$ cat config.mk
export PLATFORM = ihp-sg13g2
export DESIGN_NAME = hazard_ctrl
export DESIGN_NICKNAME = d
export VERILOG_FILES = /design/src/rtl/rv32_pkg.sv /design/src/rtl/hz_perf_cnt.sv /design/src/rtl/hazard_ctrl.sv
export SDC_FILE = /design/constraint.sdc
export NUM_CORES = 1
export LEC_CHECK = 0
export ABC_AREA = 1
export ABC_CLOCK_PERIOD_IN_PS = 1100
export BUFFER_PORTS_ARGS = -buffer_cell sg13g2_buf_2
export CAP_MARGIN = 20
export CORE_MARGIN = 20
export CORE_UTILIZATION = 37
export DETAILED_ROUTE_END_ITERATION = 6
export GPL_TIMING_DRIVEN = 1
export HOLD_SLACK_MARGIN = 0.12
export MAX_ROUTING_LAYER = Metal4
export PLACE_DENSITY_LB_ADDON = 0.1
export SLEW_MARGIN = 20
export SYNTH_ARGS = -nofsm -noshare
export SYNTH_HDL_FRONTEND = slang
export SYNTH_SLANG_ARGS = --single-unit
$ cat constraint.sdc
create_clock -name clk -period 1.1 [get_ports clk]
set_clock_uncertainty 0.05 [all_clocks]
set_input_delay 0.165 -clock clk [delete_from_list [all_inputs] [get_ports clk]]
set_output_delay 0.165 -clock clk [all_outputs]
set_load 0.1 [all_outputs]
$ cat src/rtl/rv32_pkg.sv
// Shared RV32I definitions: major opcodes and the hazard controller state type.
package rv32_pkg;

  localparam logic [6:0] OP_LOAD   = 7'b0000011;
  localparam logic [6:0] OP_STORE  = 7'b0100011;
  localparam logic [6:0] OP_RTYPE  = 7'b0110011;
  localparam logic [6:0] OP_BRANCH = 7'b1100011;
  localparam logic [6:0] OP_JAL    = 7'b1101111;
  localparam logic [6:0] OP_JALR   = 7'b1100111;
  localparam logic [6:0] OP_LUI    = 7'b0110111;
  localparam logic [6:0] OP_AUIPC  = 7'b0010111;

  typedef enum logic [1:0] {
    StRun     = 2'd0,
    StMemWait = 2'd1,
    StHalt    = 2'd2
  } hz_state_t;

  // U-type and JAL carry no rs1 field.
  function automatic logic op_uses_rs1(input logic [6:0] op);
    return !(op == OP_LUI || op == OP_AUIPC || op == OP_JAL);
  endfunction

  function automatic logic op_uses_rs2(input logic [6:0] op);
    return (op == OP_RTYPE || op == OP_BRANCH || op == OP_STORE);
  endfunction

  function automatic logic op_is_mem(input logic [6:0] op);
    return (op == OP_LOAD || op == OP_STORE);
  endfunction

endpackage

$ cat src/rtl/hz_perf_cnt.sv
// Saturating event counter with synchronous active-high reset.
module hz_perf_cnt #(
  parameter int unsigned Width = 32
) (
  input  logic             clk,
  input  logic             rst,
  input  logic             inc_i,
  output logic [Width-1:0] count_o
);

  logic [Width-1:0] cnt_q, cnt_d;

  always_comb begin
    cnt_d = cnt_q;
    if (inc_i && (cnt_q != '1)) begin
      cnt_d = cnt_q + 1'b1;
    end
  end

  always_ff @(posedge clk) begin
    if (rst) begin
      cnt_q <= '0;
    end else begin
      cnt_q <= cnt_d;
    end
  end

  assign count_o = cnt_q;

endmodule

$ cat src/rtl/hazard_ctrl.sv
// Pipeline hazard/stall controller: load-use, redirect, dmem wait and timeout halt.
// Performance counters are built only when HAZARD_PERF_CNT_EN is defined.
module hazard_ctrl
  import rv32_pkg::*;
#(
  parameter int unsigned MEM_TIMEOUT = 16,
  parameter int unsigned CNT_W       = 32
) (
  input  logic             clk,
  input  logic             rst,
  input  logic [4:0]       ID_rs1Addr,
  input  logic [4:0]       ID_rs2Addr,
  input  logic [6:0]       ID_opCode,
  input  logic [4:0]       EX_rdAddr,
  input  logic [6:0]       EX_opCode,
  input  logic             EX_reg_W_En,
  input  logic             EX_branchTaken,
  input  logic [6:0]       MEM_opCode,
  input  logic             dmem_ready,
  output logic             dmem_req,
  output logic             PC_En,
  output logic             IF_ID_En,
  output logic             ID_EX_En,
  output logic             EX_MEM_En,
  output logic             MEM_WB_En,
  output logic             IF_ID_Flush,
  output logic             ID_EX_Flush,
  output logic             MEM_WB_Flush,
  output logic             PC_Redirect,
  output logic             mem_err,
  output logic [CNT_W-1:0] stall_cycles,
  output logic [CNT_W-1:0] flush_count
);

  localparam int unsigned WaitW = (MEM_TIMEOUT > 1) ? $clog2(MEM_TIMEOUT) : 1;
  localparam logic [WaitW-1:0] WaitMax = WaitW'(MEM_TIMEOUT - 1);

  hz_state_t        state_q, state_d;
  logic [WaitW-1:0] wait_q, wait_d;
  logic             mem_err_q, mem_err_d;

  logic halt, ms, rd, lu, act_rd, act_lu;

  assign halt     = (state_q == StHalt);
  assign dmem_req = !rst && !halt && op_is_mem(MEM_opCode);
  assign ms       = dmem_req && !dmem_ready;
  assign rd       = EX_branchTaken || (EX_opCode == OP_JAL) || (EX_opCode == OP_JALR);
  assign lu       = (EX_opCode == OP_LOAD) && EX_reg_W_En && (EX_rdAddr != 5'd0) &&
                    (((EX_rdAddr == ID_rs1Addr) && op_uses_rs1(ID_opCode)) ||
                     ((EX_rdAddr == ID_rs2Addr) && op_uses_rs2(ID_opCode)));

  // A memory stall holds any pending redirect/load-use; a redirect flushes the consumer.
  assign act_rd = !rst && !halt && !ms && rd;
  assign act_lu = !rst && !halt && !ms && !rd && lu;

  always_comb begin
    PC_En        = 1'b1;
    IF_ID_En     = 1'b1;
    ID_EX_En     = 1'b1;
    EX_MEM_En    = 1'b1;
    MEM_WB_En    = 1'b1;
    IF_ID_Flush  = 1'b0;
    ID_EX_Flush  = 1'b0;
    MEM_WB_Flush = 1'b0;
    PC_Redirect  = 1'b0;
    if (rst) begin
      PC_En        = 1'b0;
      IF_ID_En     = 1'b0;
      ID_EX_En     = 1'b0;
      EX_MEM_En    = 1'b0;
      MEM_WB_En    = 1'b0;
      IF_ID_Flush  = 1'b1;
      ID_EX_Flush  = 1'b1;
      MEM_WB_Flush = 1'b1;
    end else if (halt) begin
      PC_En        = 1'b0;
      IF_ID_En     = 1'b0;
      ID_EX_En     = 1'b0;
      EX_MEM_En    = 1'b0;
      MEM_WB_En    = 1'b0;
    end else if (ms) begin
      PC_En        = 1'b0;
      IF_ID_En     = 1'b0;
      ID_EX_En     = 1'b0;
      EX_MEM_En    = 1'b0;
      MEM_WB_Flush = 1'b1;
    end else if (act_rd) begin
      PC_Redirect  = 1'b1;
      IF_ID_Flush  = 1'b1;
      ID_EX_Flush  = 1'b1;
    end else if (act_lu) begin
      PC_En        = 1'b0;
      IF_ID_En     = 1'b0;
      ID_EX_Flush  = 1'b1;
    end
  end

  always_comb begin
    state_d = state_q;
    wait_d  = '0;
    unique case (state_q)
      StRun: begin
        if (ms) begin
          state_d = StMemWait;
        end
      end
      StMemWait: begin
        if (dmem_ready) begin
          state_d = StRun;
        end else if (wait_q == WaitMax) begin
          state_d = StHalt;
        end else begin
          wait_d = wait_q + 1'b1;
        end
      end
      StHalt: state_d = StHalt;
      default: state_d = StRun;
    endcase
    mem_err_d = mem_err_q || (state_d == StHalt);
  end

  always_ff @(posedge clk) begin
    if (rst) begin
      state_q   <= StRun;
      wait_q    <= '0;
      mem_err_q <= 1'b0;
    end else begin
      state_q   <= state_d;
      wait_q    <= wait_d;
      mem_err_q <= mem_err_d;
    end
  end

  assign mem_err = mem_err_q && !rst;

`ifdef HAZARD_PERF_CNT_EN
  logic             stall_inc, flush_inc;
  logic [CNT_W-1:0] stall_raw, flush_raw;

  assign stall_inc = ms || act_lu || (halt && !rst);
  assign flush_inc = act_rd;

  hz_perf_cnt #(
    .Width (CNT_W)
  ) u_stall_cnt (
    .clk     (clk),
    .rst     (rst),
    .inc_i   (stall_inc),
    .count_o (stall_raw)
  );

  hz_perf_cnt #(
    .Width (CNT_W)
  ) u_flush_cnt (
    .clk     (clk),
    .rst     (rst),
    .inc_i   (flush_inc),
    .count_o (flush_raw)
  );

  assign stall_cycles = rst ? '0 : stall_raw;
  assign flush_count  = rst ? '0 : flush_raw;
`else
  assign stall_cycles = '0;
  assign flush_count  = '0;
`endif

endmodule

* After elaboration in Yosys (flattened, before gate mapping)
Index checks and enable logic that the tools add are counted.
Cells by class: $add $sub $neg 1, equal/unequal tests 17, muxes and demuxes 27, bitwise gates (word level) 1, reductions and logical operators 31
Operators by type and width (count):
- $eq 7x6->1 const B | 4
- $eq 7x7->1 const B | 4
- $mux 1 | 23
- $eq 7x2->1 const B | 2
- $logic_and 1x1->1 | 13
- $eq 5x5->1 | 2
- $logic_or 1x1->1 | 9
- $eq 7x5->1 const B | 1
- $logic_not 1->1 | 6
- $mux 2 | 3
- $pmux 2 s3 | 1
- $reduce_bool 5->1 | 1
- $add 4x1->4 const B | 1
- $eq 2x2->1 const B | 2
- $eq 4x4->1 const B | 1
- $reduce_or 4->1 | 1
- $eq 2x1->1 const B | 1
- $logic_not 2->1 | 1
- $not 1->1 | 1
Word-level totals: register bits after elaboration 7

* Logic depth before layout (Yosys ltp)
Gate-level depths: netlist of the first run.
word-level depth 14, depth in mapped cells 9, gate-level depth less buffers 9

* Least setup slack after synthesis of the first run
OpenSTA, ideal clock, no wires.
kind register to output, start point register state_q[1], end point output PC_En, arrival time 2.038 ns, path slack -1.153 ns, stages on the path, launching flop included 8, path buffers 1, path through dfrbpq_1 -> inv_1 -> o21ai_1 -> inv_1 -> o21ai_1 -> nor2_1 -> a21oi_1 -> buf_1
Between the ends: word-level cells in the longest chain between the ends 14, elaborated cells between the ends (all ways) 15, those cells by class eq/ne: 1; mux: 5; reduce/logical: 9
Ends and longest elaborated chain:
- start, declared | RTL line hazard_ctrl.sv:38 | hz_state_t state_q, state_d;
- start signal, assigned | RTL line hazard_ctrl.sv:124 | state_q <= StRun;
- start signal, assigned | RTL line hazard_ctrl.sv:128 | state_q <= state_d;
- $eq 2x2->1 * | RTL line hazard_ctrl.sv:44 | assign halt = (state_q == StHalt);
- $logic_not 1->1 | RTL line hazard_ctrl.sv:45, hazard_ctrl.sv:53, hazard_ctrl.sv:54
- $logic_and 1x1->1 | RTL line hazard_ctrl.sv:45, hazard_ctrl.sv:53, hazard_ctrl.sv:54
- $logic_and 1x1->1 | RTL line hazard_ctrl.sv:45 | assign dmem_req = !rst && !halt && op_is_mem(MEM_opCode);
- $logic_and 1x1->1 | RTL line hazard_ctrl.sv:46 | assign ms = dmem_req && !dmem_ready;
- $logic_not 1->1 | RTL line hazard_ctrl.sv:53, hazard_ctrl.sv:54
- $logic_and 1x1->1 | RTL line hazard_ctrl.sv:53, hazard_ctrl.sv:54
- $logic_and 1x1->1 (2 in a row) | RTL line hazard_ctrl.sv:54 | assign act_lu = !rst && !halt && !ms && !rd && lu;
- $mux 1 (3 in a row)
- $mux 1 * (2 in a row)
- end, declared | RTL line hazard_ctrl.sv:21 | output logic PC_En,
Every way passes the cells marked *; elsewhere a longest branch is shown, timed or not.

* Worst setup path in the final report of the first run
start point register state_q[1], end point output MEM_WB_Flush
Between the ends: word-level cells in the longest chain between the ends 8
Ends and longest elaborated chain:
- $eq 2x2->1 * | RTL line hazard_ctrl.sv:44
- $logic_not 1->1 | RTL line hazard_ctrl.sv:45
- $logic_and 1x1->1 (2 in a row) | RTL line hazard_ctrl.sv:45
- $logic_and 1x1->1 | RTL line hazard_ctrl.sv:46
- $mux 1 | RTL line hazard_ctrl.sv:81 | end else if (ms) begin
- $mux 1 * | RTL line hazard_ctrl.sv:75 | end else if (halt) begin
- $mux 1 * | RTL line hazard_ctrl.sv:66 | if (rst) begin
- end, declared | RTL line hazard_ctrl.sv:28 | output logic MEM_WB_Flush,
Marked as above.

==> flow_summary.ini, run 1 <==
[placement]
dpl_cell_area_um2 = 2470
gp_congestion = 0.776
place_hpwl_um = 5050
io_buffers = 50
pre_cts_slack_ns = -0.0758
dp_cells = 236

[floorplanning]
taps = 0
initial_core_util = 0.408
ios = 116
core_region_area_um2 = 4010
fp-row-count = 16
die_h_um = 106
dieArea_um2 = 11300
die_w_um = 106

[finish]
drive_gt1_frac = 0.304
nets = 292
instances_no_fill = 250
area_growth_pct = 66.4
finalInstanceArea_um2 = 2720
diodes = 0

[clock_tree]
ctsHoldBuffers = 0
cts_root_buffer = buf_2
htreeDepth = 1
clock_latency_ns = 0.16
clk_pin_slew_worst_paths_ns = 0.05
cts.sinks = 7
cts_buffer_depth = 2
cts_tree = done
cts_inserted_buffers = 3

[worst_hold_path]
hold_path_class = in -> reg
hold_end = mem_err_q
hold_depth = 3
hp-start = rst

[timing]
finalCriticalPeriod_ns = 1.33
min_period_over_period = 1.21
drv_slew = 0
clock.fmax_mhz = 752
tightest_slew_ns = 0.249
rsz0062_at_grt = yes
hold_viol = 0
hold-worst-slack_ns = 0.197
setup_slack_ns = -0.229
final.setup.tns_ns = -1.70
slew_headroom = 0.901
setup_viol_count_final = 9
drv_fanout = 0

[grt]
grt_pass1_wl_um = 7870
track_usage = 0.0961
grt_max_degree = 6
first_global_vias = 1047
antenna_found_initial = 0
grt_overflow = 0

[synthesis]
yosysMostFrequentCell = buf_1
yosysSeqAreaShare = 0.210
ys_seq_elements = 7
yosys.area.top_type_share = 0.293
netlist_instances = 172
ys.flop_type = dfrbpq_1
synth_area_um2 = 1630
synth_commonest_cells = buf_1 (66), inv_1 (20), nor2_1 (20)
yosysWarnings = 1
synth_top_cell_by_area = buf_1
yosysUniqueCellTypes = 20
syn_area_per_cell_um2 = 9.50
yosys-top-cells-area = buf_1 (29%), dfrbpq_1 (21%), nor2_1 (8.9%), nand2_1 (7.5%), inv_1 (6.7%)

[detailed_routing]
wl_metal3_um = 2690
first_iter_violations = 44
vias = 992
final_antenna_net_count = 0
via_per_inst = 3.97
routedWlPerCell_um = 22.8
routed_wl_um = 5710
wl_metal2_um = 2840
remaining_drc_errors = 0
wl_metal4_um = 178
firstDrtPassIters = 4

[outcome]
violations = setup timing
status = finished, violations left

[setup_path]
worstPathCellList = inv_2 > o21ai_1 > buf_2 > buf_8 > nor3_2 > nand2b_2 > buf_16
ff2ff_path_depth = 9
crit_type = reg -> out
cp.required_ns = 0.88
arrival_ns = 1.11
worst_setup_path_start_kind = register
cp_max_fo = 2
crit_path_max_incr_delay_ns = 0.21
critical-path-top-delay-family = buffers and inverters
r2r_start = state_q[1]
r2r_end = state_q[0]
critPathCaptureType = output port
ff2ff_setup_slack_ns = 0.02
cp_slowest_cell = o21ai_1
critPathLaunch = state_q[1]
path_buf_inv = 4

[power_and_ir_drop]
ir_worst_vdd_v = 0.00307
p_per_area_nw_per_um2 = 434
power_leakage_nw = 101

[run]
max-cap-violations = 0
flip-flops by register name, indices dropped and copies added, names as in the netlist:
| name | cells |
|---|---|
| wait_q | 4 |
| state_q | 2 |
| mem_err_q | 1 |
logic make-up after synthesis:
group / after synthesis / share of synthesized area
xor gates and xnor gates: 8 / 0.0710
and+or+nand+nor: 60 / 0.300
buffers and inverters: 86 / 0.360
other: 2 / 0.00888
AOI/OAI and AO/OA: 9 / 0.0510
DFF: 7 / 0.210
worst reg2reg max path, stage delays in order (launching register included):
cell and delay, ns:
dfrbpq_2 0.19, inv_2 0.04, o21ai_1 0.21, buf_2 0.17, buf_8 0.08, nor3_2 0.03
buf_1 0.06, buf_1 0.06, nand3_1 0.04, nand2_1 0.04
through the flow:
step / total power [mW] / util
after floorplan: 0.936 / -
after global placement: 1.01 / 0.617
after detailed placement: 1.02 / 0.617
after CTS: 1.14 / 0.641
after global routing: 1.22 / 0.679
final: 1.18 / 0.679
placed cells by master (no fill, tap or decap), types with 4 or more instances in the layout:
cell	count
tiehi	7
buf_16	8
nand2_1	15
dfrbpq_1	6
xor2_1	5
buf_1	14
inv_1	18
nor2_1	19
nand3_1	6
tielo	64
buf_2	47
nor3_1	7
buf_8	4
layer usage:
metal / global-route usage / share of wire / vias up
Metal2: 0.164 / 0.50 / 423
Metal3: 0.113 / 0.47 / 21
Metal5: - / 0 / -
Metal1: - / - / 548
Metal4: 0.00569 / 0.031 / 0
worst max path at each step:
stage                         endpoint  slack (ns)  depth (start not counted)
after CTS                     IF_ID_En       -0.17                          7
after floorplan                  PC_En       -0.52                          7
final                     MEM_WB_Flush       -0.23                          7
after global routing       IF_ID_Flush       -0.28                          8
after global placement     ID_EX_Flush       -0.04                          9
after detailed placement      IF_ID_En       -0.08                          9
final cells by class:
type	count	area (um2)
inverters	20	122
clock inverters	1	5.44
clock buffers	3	27.2
multi-input cells	77	733
fillers	211	1290
repair buffers	71	973
flip-flops and latches	7	345
tie cells	71	515
power by group:
| group | internal, mW | total, mW | switching, mW |
|---|---|---|---|
| Combinational | 0.143 | 0.718 | 0.575 |
| Clock | 0.0566 | 0.120 | 0.0631 |
| Sequential | 0.343 | 0.343 | 0.0000693 |
| Total | 0.542 | 1.18 | 0.638 |
repair_timing:
item,CTS,global route
pin swaps,4,1
setup endpoints to repair,9,10
resized for setup,5,10
setup buffers,5,5
No activity file was read; power rests on OpenSTA's default activity.
==> inputs of run 2 (changes only) <==
--- a/config.mk
+++ b/config.mk
@@ -16,6 +16,7 @@
 export HOLD_SLACK_MARGIN = 0.12
 export MAX_ROUTING_LAYER = Metal4
 export PLACE_DENSITY_LB_ADDON = 0.1
+export SETUP_SLACK_MARGIN = 0.15
 export SLEW_MARGIN = 20
 export SYNTH_ARGS = -nofsm -noshare
 export SYNTH_HDL_FRONTEND = slang
==> constraint.sdc (replaced) <==
create_clock -name clk -period 1.1 [get_ports clk]
set_clock_uncertainty 0.05 [all_clocks]
set_input_delay 0.165 -clock clk [delete_from_list [all_inputs] [get_ports clk]]
set_output_delay 0.165 -clock clk [all_outputs]
set_load 0.05 [all_outputs]
==> run 2 against run 1 <==
Net effect:
- cell area shrank 10%
- flip-flop and latch count is the same
- maximum frequency grew 12%
- die area is the same
- first-iteration DRC count shrank 27%
- sequential share of layout area grew 1.5 points
- critical path depth is the same
- largest power group unchanged
- utilization shrank 7.1 points
- the run still ends with setup timing unresolved
- global-route usage shrank 0.41 points
- clock power shrank 5%
- count of clock-buffer cells in the layout is the same
==> flow_summary.ini, run 2 (synthesized netlist as in run 1, its figures left out) <==
[outcome]
status = finished, violations left
violations = setup timing

[clock_tree]
cts.sinks = 7
cts_buffer_depth = 2
cts_root_buffer = buf_2
clock_latency_ns = 0.15
cts_tree = done
clk_pin_slew_worst_paths_ns = 0.04
htreeDepth = 1
cts_inserted_buffers = 3

[finish]
diodes = 0
layout_common_cells = tielo (64), buf_2 (46), inv_1 (18)
largestRegisters = wait_q: 4 flops, state_q: 2 flops, mem_err_q: 1 flops
finalInstanceArea_um2 = 2440
area_growth_pct = 49.1
drive_gt1_frac = 0.285
regArea_um2 = 345
instances_no_fill = 246
layout_commonest_cell = tielo
largest-register = wait_q
nets = 288
nFillCells = 238
largest_reg_flops = 4
multi_input_area_um2 = 720

[setup_path]
arrival_ns = 0.97
ff2ff_path_depth = 7
ff2ff_setup_slack_ns = 0.19
cp_max_fo = 3
worst_setup_path_start_kind = register
critPathLaunch = state_q[1]
crit_type = reg -> out
r2r_end = state_q[0]
r2r_start = state_q[1]
critPathCaptureType = output port
cp.required_ns = 0.88

[timing]
tightest_slew_ns = 0.167
drv_fanout = 0
slew_headroom = 0.934
drv_slew = 0
min_period_over_period = 1.07
setup_slack_ns = -0.0824
clock.fmax_mhz = 846
setup_viol_count_final = 8
final.setup.tns_ns = -0.381
hold_viol = 0
finalCriticalPeriod_ns = 1.18
rsz0062_at_grt = yes

[power_and_ir_drop]
p_seq_frac = 0.393
p_total_mw = 0.874
p_sw_mw = 0.377
internal_power_mw = 0.497
clkPwrFrac = 0.131
swShare = 0.432
power_leakage_nw = 109
ir_worst_vdd_v = 0.00357
combPwrFrac = 0.477
p_per_area_nw_per_um2 = 359

[floorplanning]
core_region_area_um2 = 4010
taps = 0
die_w_um = 106
fp-row-count = 16
dieArea_um2 = 11300
die_h_um = 106
ios = 116
initial_core_util = 0.408

[detailed_routing]
wl_metal2_um = 2740
final_antenna_net_count = 0
vias = 949
firstDrtPassIters = 4
routed_wl_um = 5340
remaining_drc_errors = 0
top_layer_used = Metal4
via_per_inst = 3.86
first_iter_violations = 32
wl_metal4_um = 14
routedWlPerCell_um = 21.7
wl_metal3_um = 2580

[worst_hold_path]
hold_path_class = in -> reg
hold_end = mem_err_q
hold_depth = 3
hp-start = rst

[run]
max-cap-violations = 0

[grt]
grt_max_degree = 6
antenna_found_initial = 0
first_global_vias = 1039
grt_overflow = 0
grt_pass1_wl_um = 7780
track_usage = 0.0920

[placement]
dp_cells = 233
gp_congestion = 0.759
dpl_cell_area_um2 = 2180
io_buffers = 50
place_hpwl_um = 4700
## run 2: cell types whose count changed in the layout (fill, tap and decap cells not counted), sizes merged
| cell | previous run | this run |
|---|---|---|
| buf | 74 | 70 |
## run 2: final cells by class
type | count | share of cell area
timing repair buffer | 67 | 0.291
clock buffer | 3 | 0.0112
multi-input combinational | 77 | 0.296
clock inverter | 1 | 0.00223
tie | 71 | 0.211
inverter | 20 | 0.0469
sequential | 7 | 0.141
## run 2: routing by layer
metal	vias up	track usage
Metal1	539	-
Metal2	402	0.165
Metal3	8	0.106
Metal4	0	0
Metal5	-	-
## run 2: worst max-delay path by stage
stage / to / slack, ns
floorplan: PC_En / -0.22
global placement: ID_EX_Flush / -0.02
detailed placement: ID_EX_Flush / -0.02
CTS: IF_ID_En / -0.07
global route: IF_ID_En / -0.17
finish: ID_EX_Flush / -0.08
## run 2: stage by stage
stage | util | worst slack [ns] | hold slack, ns
2_1_floorplan | - | -0.224 | 0.168
3_3_place_gp | 0.544 | -0.0151 | 0.206
3_5_place_dp | 0.544 | -0.0207 | 0.233
4_1_cts | 0.601 | -0.0695 | 0.234
5_1_grt | 0.608 | -0.169 | 0.244
6_report | 0.608 | -0.0824 | 0.225
## run 2: worst max-delay path, cell delays in order (launching register included)
cell,delay (ns)
dfrbpq_2,0.19
inv_2,0.03
o21ai_1,0.15
buf_1,0.13
a21oi_2,0.05
a21oi_2,0.09
nand2_1,0.07
buf_4,0.11
## run 2: timing repair
item / in CTS / in global routing
hold buffers: 0 / 0
setup buffers: 7 / 2
endpoints found under the setup margin: 10 / 17
gates resized for setup: 24 / 2
pin swaps: 4 / 0
## run 2: power by group through the flow
stage	Sequential, mW	Combinational [mW]	Clock (mW)
2_1_floorplan	0.348	0.339	0
3_3_place_gp	0.348	0.367	0
3_5_place_dp	0.348	0.370	0
4_1_cts	0.343	0.400	0.118
5_1_grt	0.342	0.445	0.131
6_report	0.343	0.417	0.114
==> inputs of run 3 (changes only) <==
--- a/config.mk
+++ b/config.mk
@@ -17,6 +17,7 @@
 export MAX_ROUTING_LAYER = Metal4
 export PLACE_DENSITY_LB_ADDON = 0.1
 export SETUP_SLACK_MARGIN = 0.15
+export SKIP_LAST_GASP = 1
 export SLEW_MARGIN = 20
 export SYNTH_ARGS = -nofsm -noshare
 export SYNTH_HDL_FRONTEND = slang
==> run 3 against run 2 <==
Net effect:
- the run still ends with setup timing unresolved
- first-iteration DRC count fell by 19%
- sequential power barely moved
- maximum frequency fell by 0.13%
- utilization did not move
- count of clock-buffer cells in the layout did not move
- critical endpoint unchanged
- die area did not move
- highest routed layer unchanged
- non-clock buffer count did not move
==> flow_summary.ini, run 3 (synthesized netlist as in run 1, its figures left out) <==
[detailed_routing]
firstDrtPassIters = 4
via_per_inst = 3.90
first_iter_violations = 26
remaining_drc_errors = 0
vias = 960
routedWlPerCell_um = 21.7
final_antenna_net_count = 0
routed_wl_um = 5330

[grt]
first_global_vias = 1034
antenna_found_initial = 0
track_usage = 0.0916
grt_overflow = 0
grt_pass1_wl_um = 7750
grt_max_degree = 6

[clock_tree]
cts_buffer_depth = 2
cts.sinks = 7
ctsHoldBuffers = 0
cts_root_buffer = buf_2
cts_tree = done
cts_inserted_buffers = 3
clk_pin_slew_worst_paths_ns = 0.04
clock_latency_ns = 0.15
htreeDepth = 1

[finish]
multi_input_area_um2 = 720
drive_gt1_frac = 0.285
largestRegisters = wait_q: 4 flops, state_q: 2 flops, mem_err_q: 1 flops
nets = 288
regArea_um2 = 345
layout_commonest_cell = tielo
largest_reg_flops = 4
layout_common_cells = tielo (64), buf_2 (46), inv_1 (18)
finalInstanceArea_um2 = 2440
nFillCells = 240
diodes = 0
largest-register = wait_q
area_growth_pct = 49.1
instances_no_fill = 246

[power_and_ir_drop]
p_per_area_nw_per_um2 = 359
p_total_mw = 0.875
ir_worst_vdd_v = 0.00664
power_leakage_nw = 108

[timing]
min_period_over_period = 1.08
tightest_slew_ns = 0.166
hold-worst-slack_ns = 0.226
drv_slew = 0
finalCriticalPeriod_ns = 1.18
setup_slack_ns = -0.0839
setup_viol_count_final = 8
rsz0062_at_grt = yes
drv_fanout = 0
hold_viol = 0
slew_headroom = 0.934
clock.fmax_mhz = 845

[worst_hold_path]
hold_path_class = in -> reg

[setup_path]
cp_max_fo = 3
arrival_ns = 0.97
worst_setup_path_start_kind = register
crit_type = reg -> out
critPathCaptureType = output port
cp.required_ns = 0.88

[floorplanning]
fp-row-count = 16
taps = 0
die_h_um = 106
ios = 116
die_w_um = 106
initial_core_util = 0.408
core_region_area_um2 = 4010
dieArea_um2 = 11300

[outcome]
violations = setup timing
status = finished, violations left

[placement]
gp_congestion = 0.759
place_hpwl_um = 4700
dp_cells = 233
io_buffers = 50
dpl_cell_area_um2 = 2180

[run]
max-cap-violations = 0
[run 3: critical path, cell delays in order, from the launching register on]
cell and delay [ns]:
dfrbpq_2 0.19, inv_2 0.03, o21ai_1 0.15, buf_1 0.13, a21oi_2 0.05, a21oi_2 0.09, nand2_1 0.07, buf_4 0.11
[run 3: layout make-up]
cell class,instances,area share
clock buffers,3,0.0112
clock inverters,1,0.00223
inverters,20,0.0469
multi-input cells,77,0.296
flip-flops and latches,7,0.141
tie cells,71,0.211
repair buffers,67,0.291
[run 3: timing repair]
item,in CTS,in global routing
pin swaps,4,0
hold endpoints to repair,0,0
setup buffers,7,2
resized for setup,22,4
setup endpoints to repair,10,17
[run 3: final timing paths]
check	startpoint	to	slack, ns	depth (start not counted)
hold / removal	rst	mem_err_q	0.23	3
setup reg to reg	state_q[1]	state_q[0]	0.19	7
setup / recovery	state_q[1]	ID_EX_Flush	-0.08	7
hold reg to reg	wait_q[0]	wait_q[0]	0.24	1
[run 3: through the flow]
stage	setup TNS [ns]	utilization	worst slack [ns]
after floorplan	-0.861	-	-0.224
after global placement	-0.0151	0.544	-0.0151
after detailed placement	-0.0272	0.544	-0.0207
after CTS	-0.289	0.598	-0.0695
after global routing	-1.18	0.608	-0.168
final	-0.380	0.608	-0.0839
[run 3: metal layers]
| layer | wire length (um) | part of all wire | vias up | global-route usage |
|---|---|---|---|---|
| Metal1 | - | - | 539 | - |
| Metal4 | 14 | 0.0026 | 0 | 0 |
| Metal5 | 0 | 0 | - | - |
| Metal3 | 2590 | 0.49 | 10 | 0.106 |
| Metal2 | 2720 | 0.51 | 411 | 0.164 |
[run 3: where the power goes]
| part | internal, mW | total (mW) | switching (mW) |
|---|---|---|---|
| registers | 0.343 | 0.343 | 0.0000867 |
| clock network | 0.0565 | 0.114 | 0.0575 |
| logic | 0.0968 | 0.417 | 0.320 |
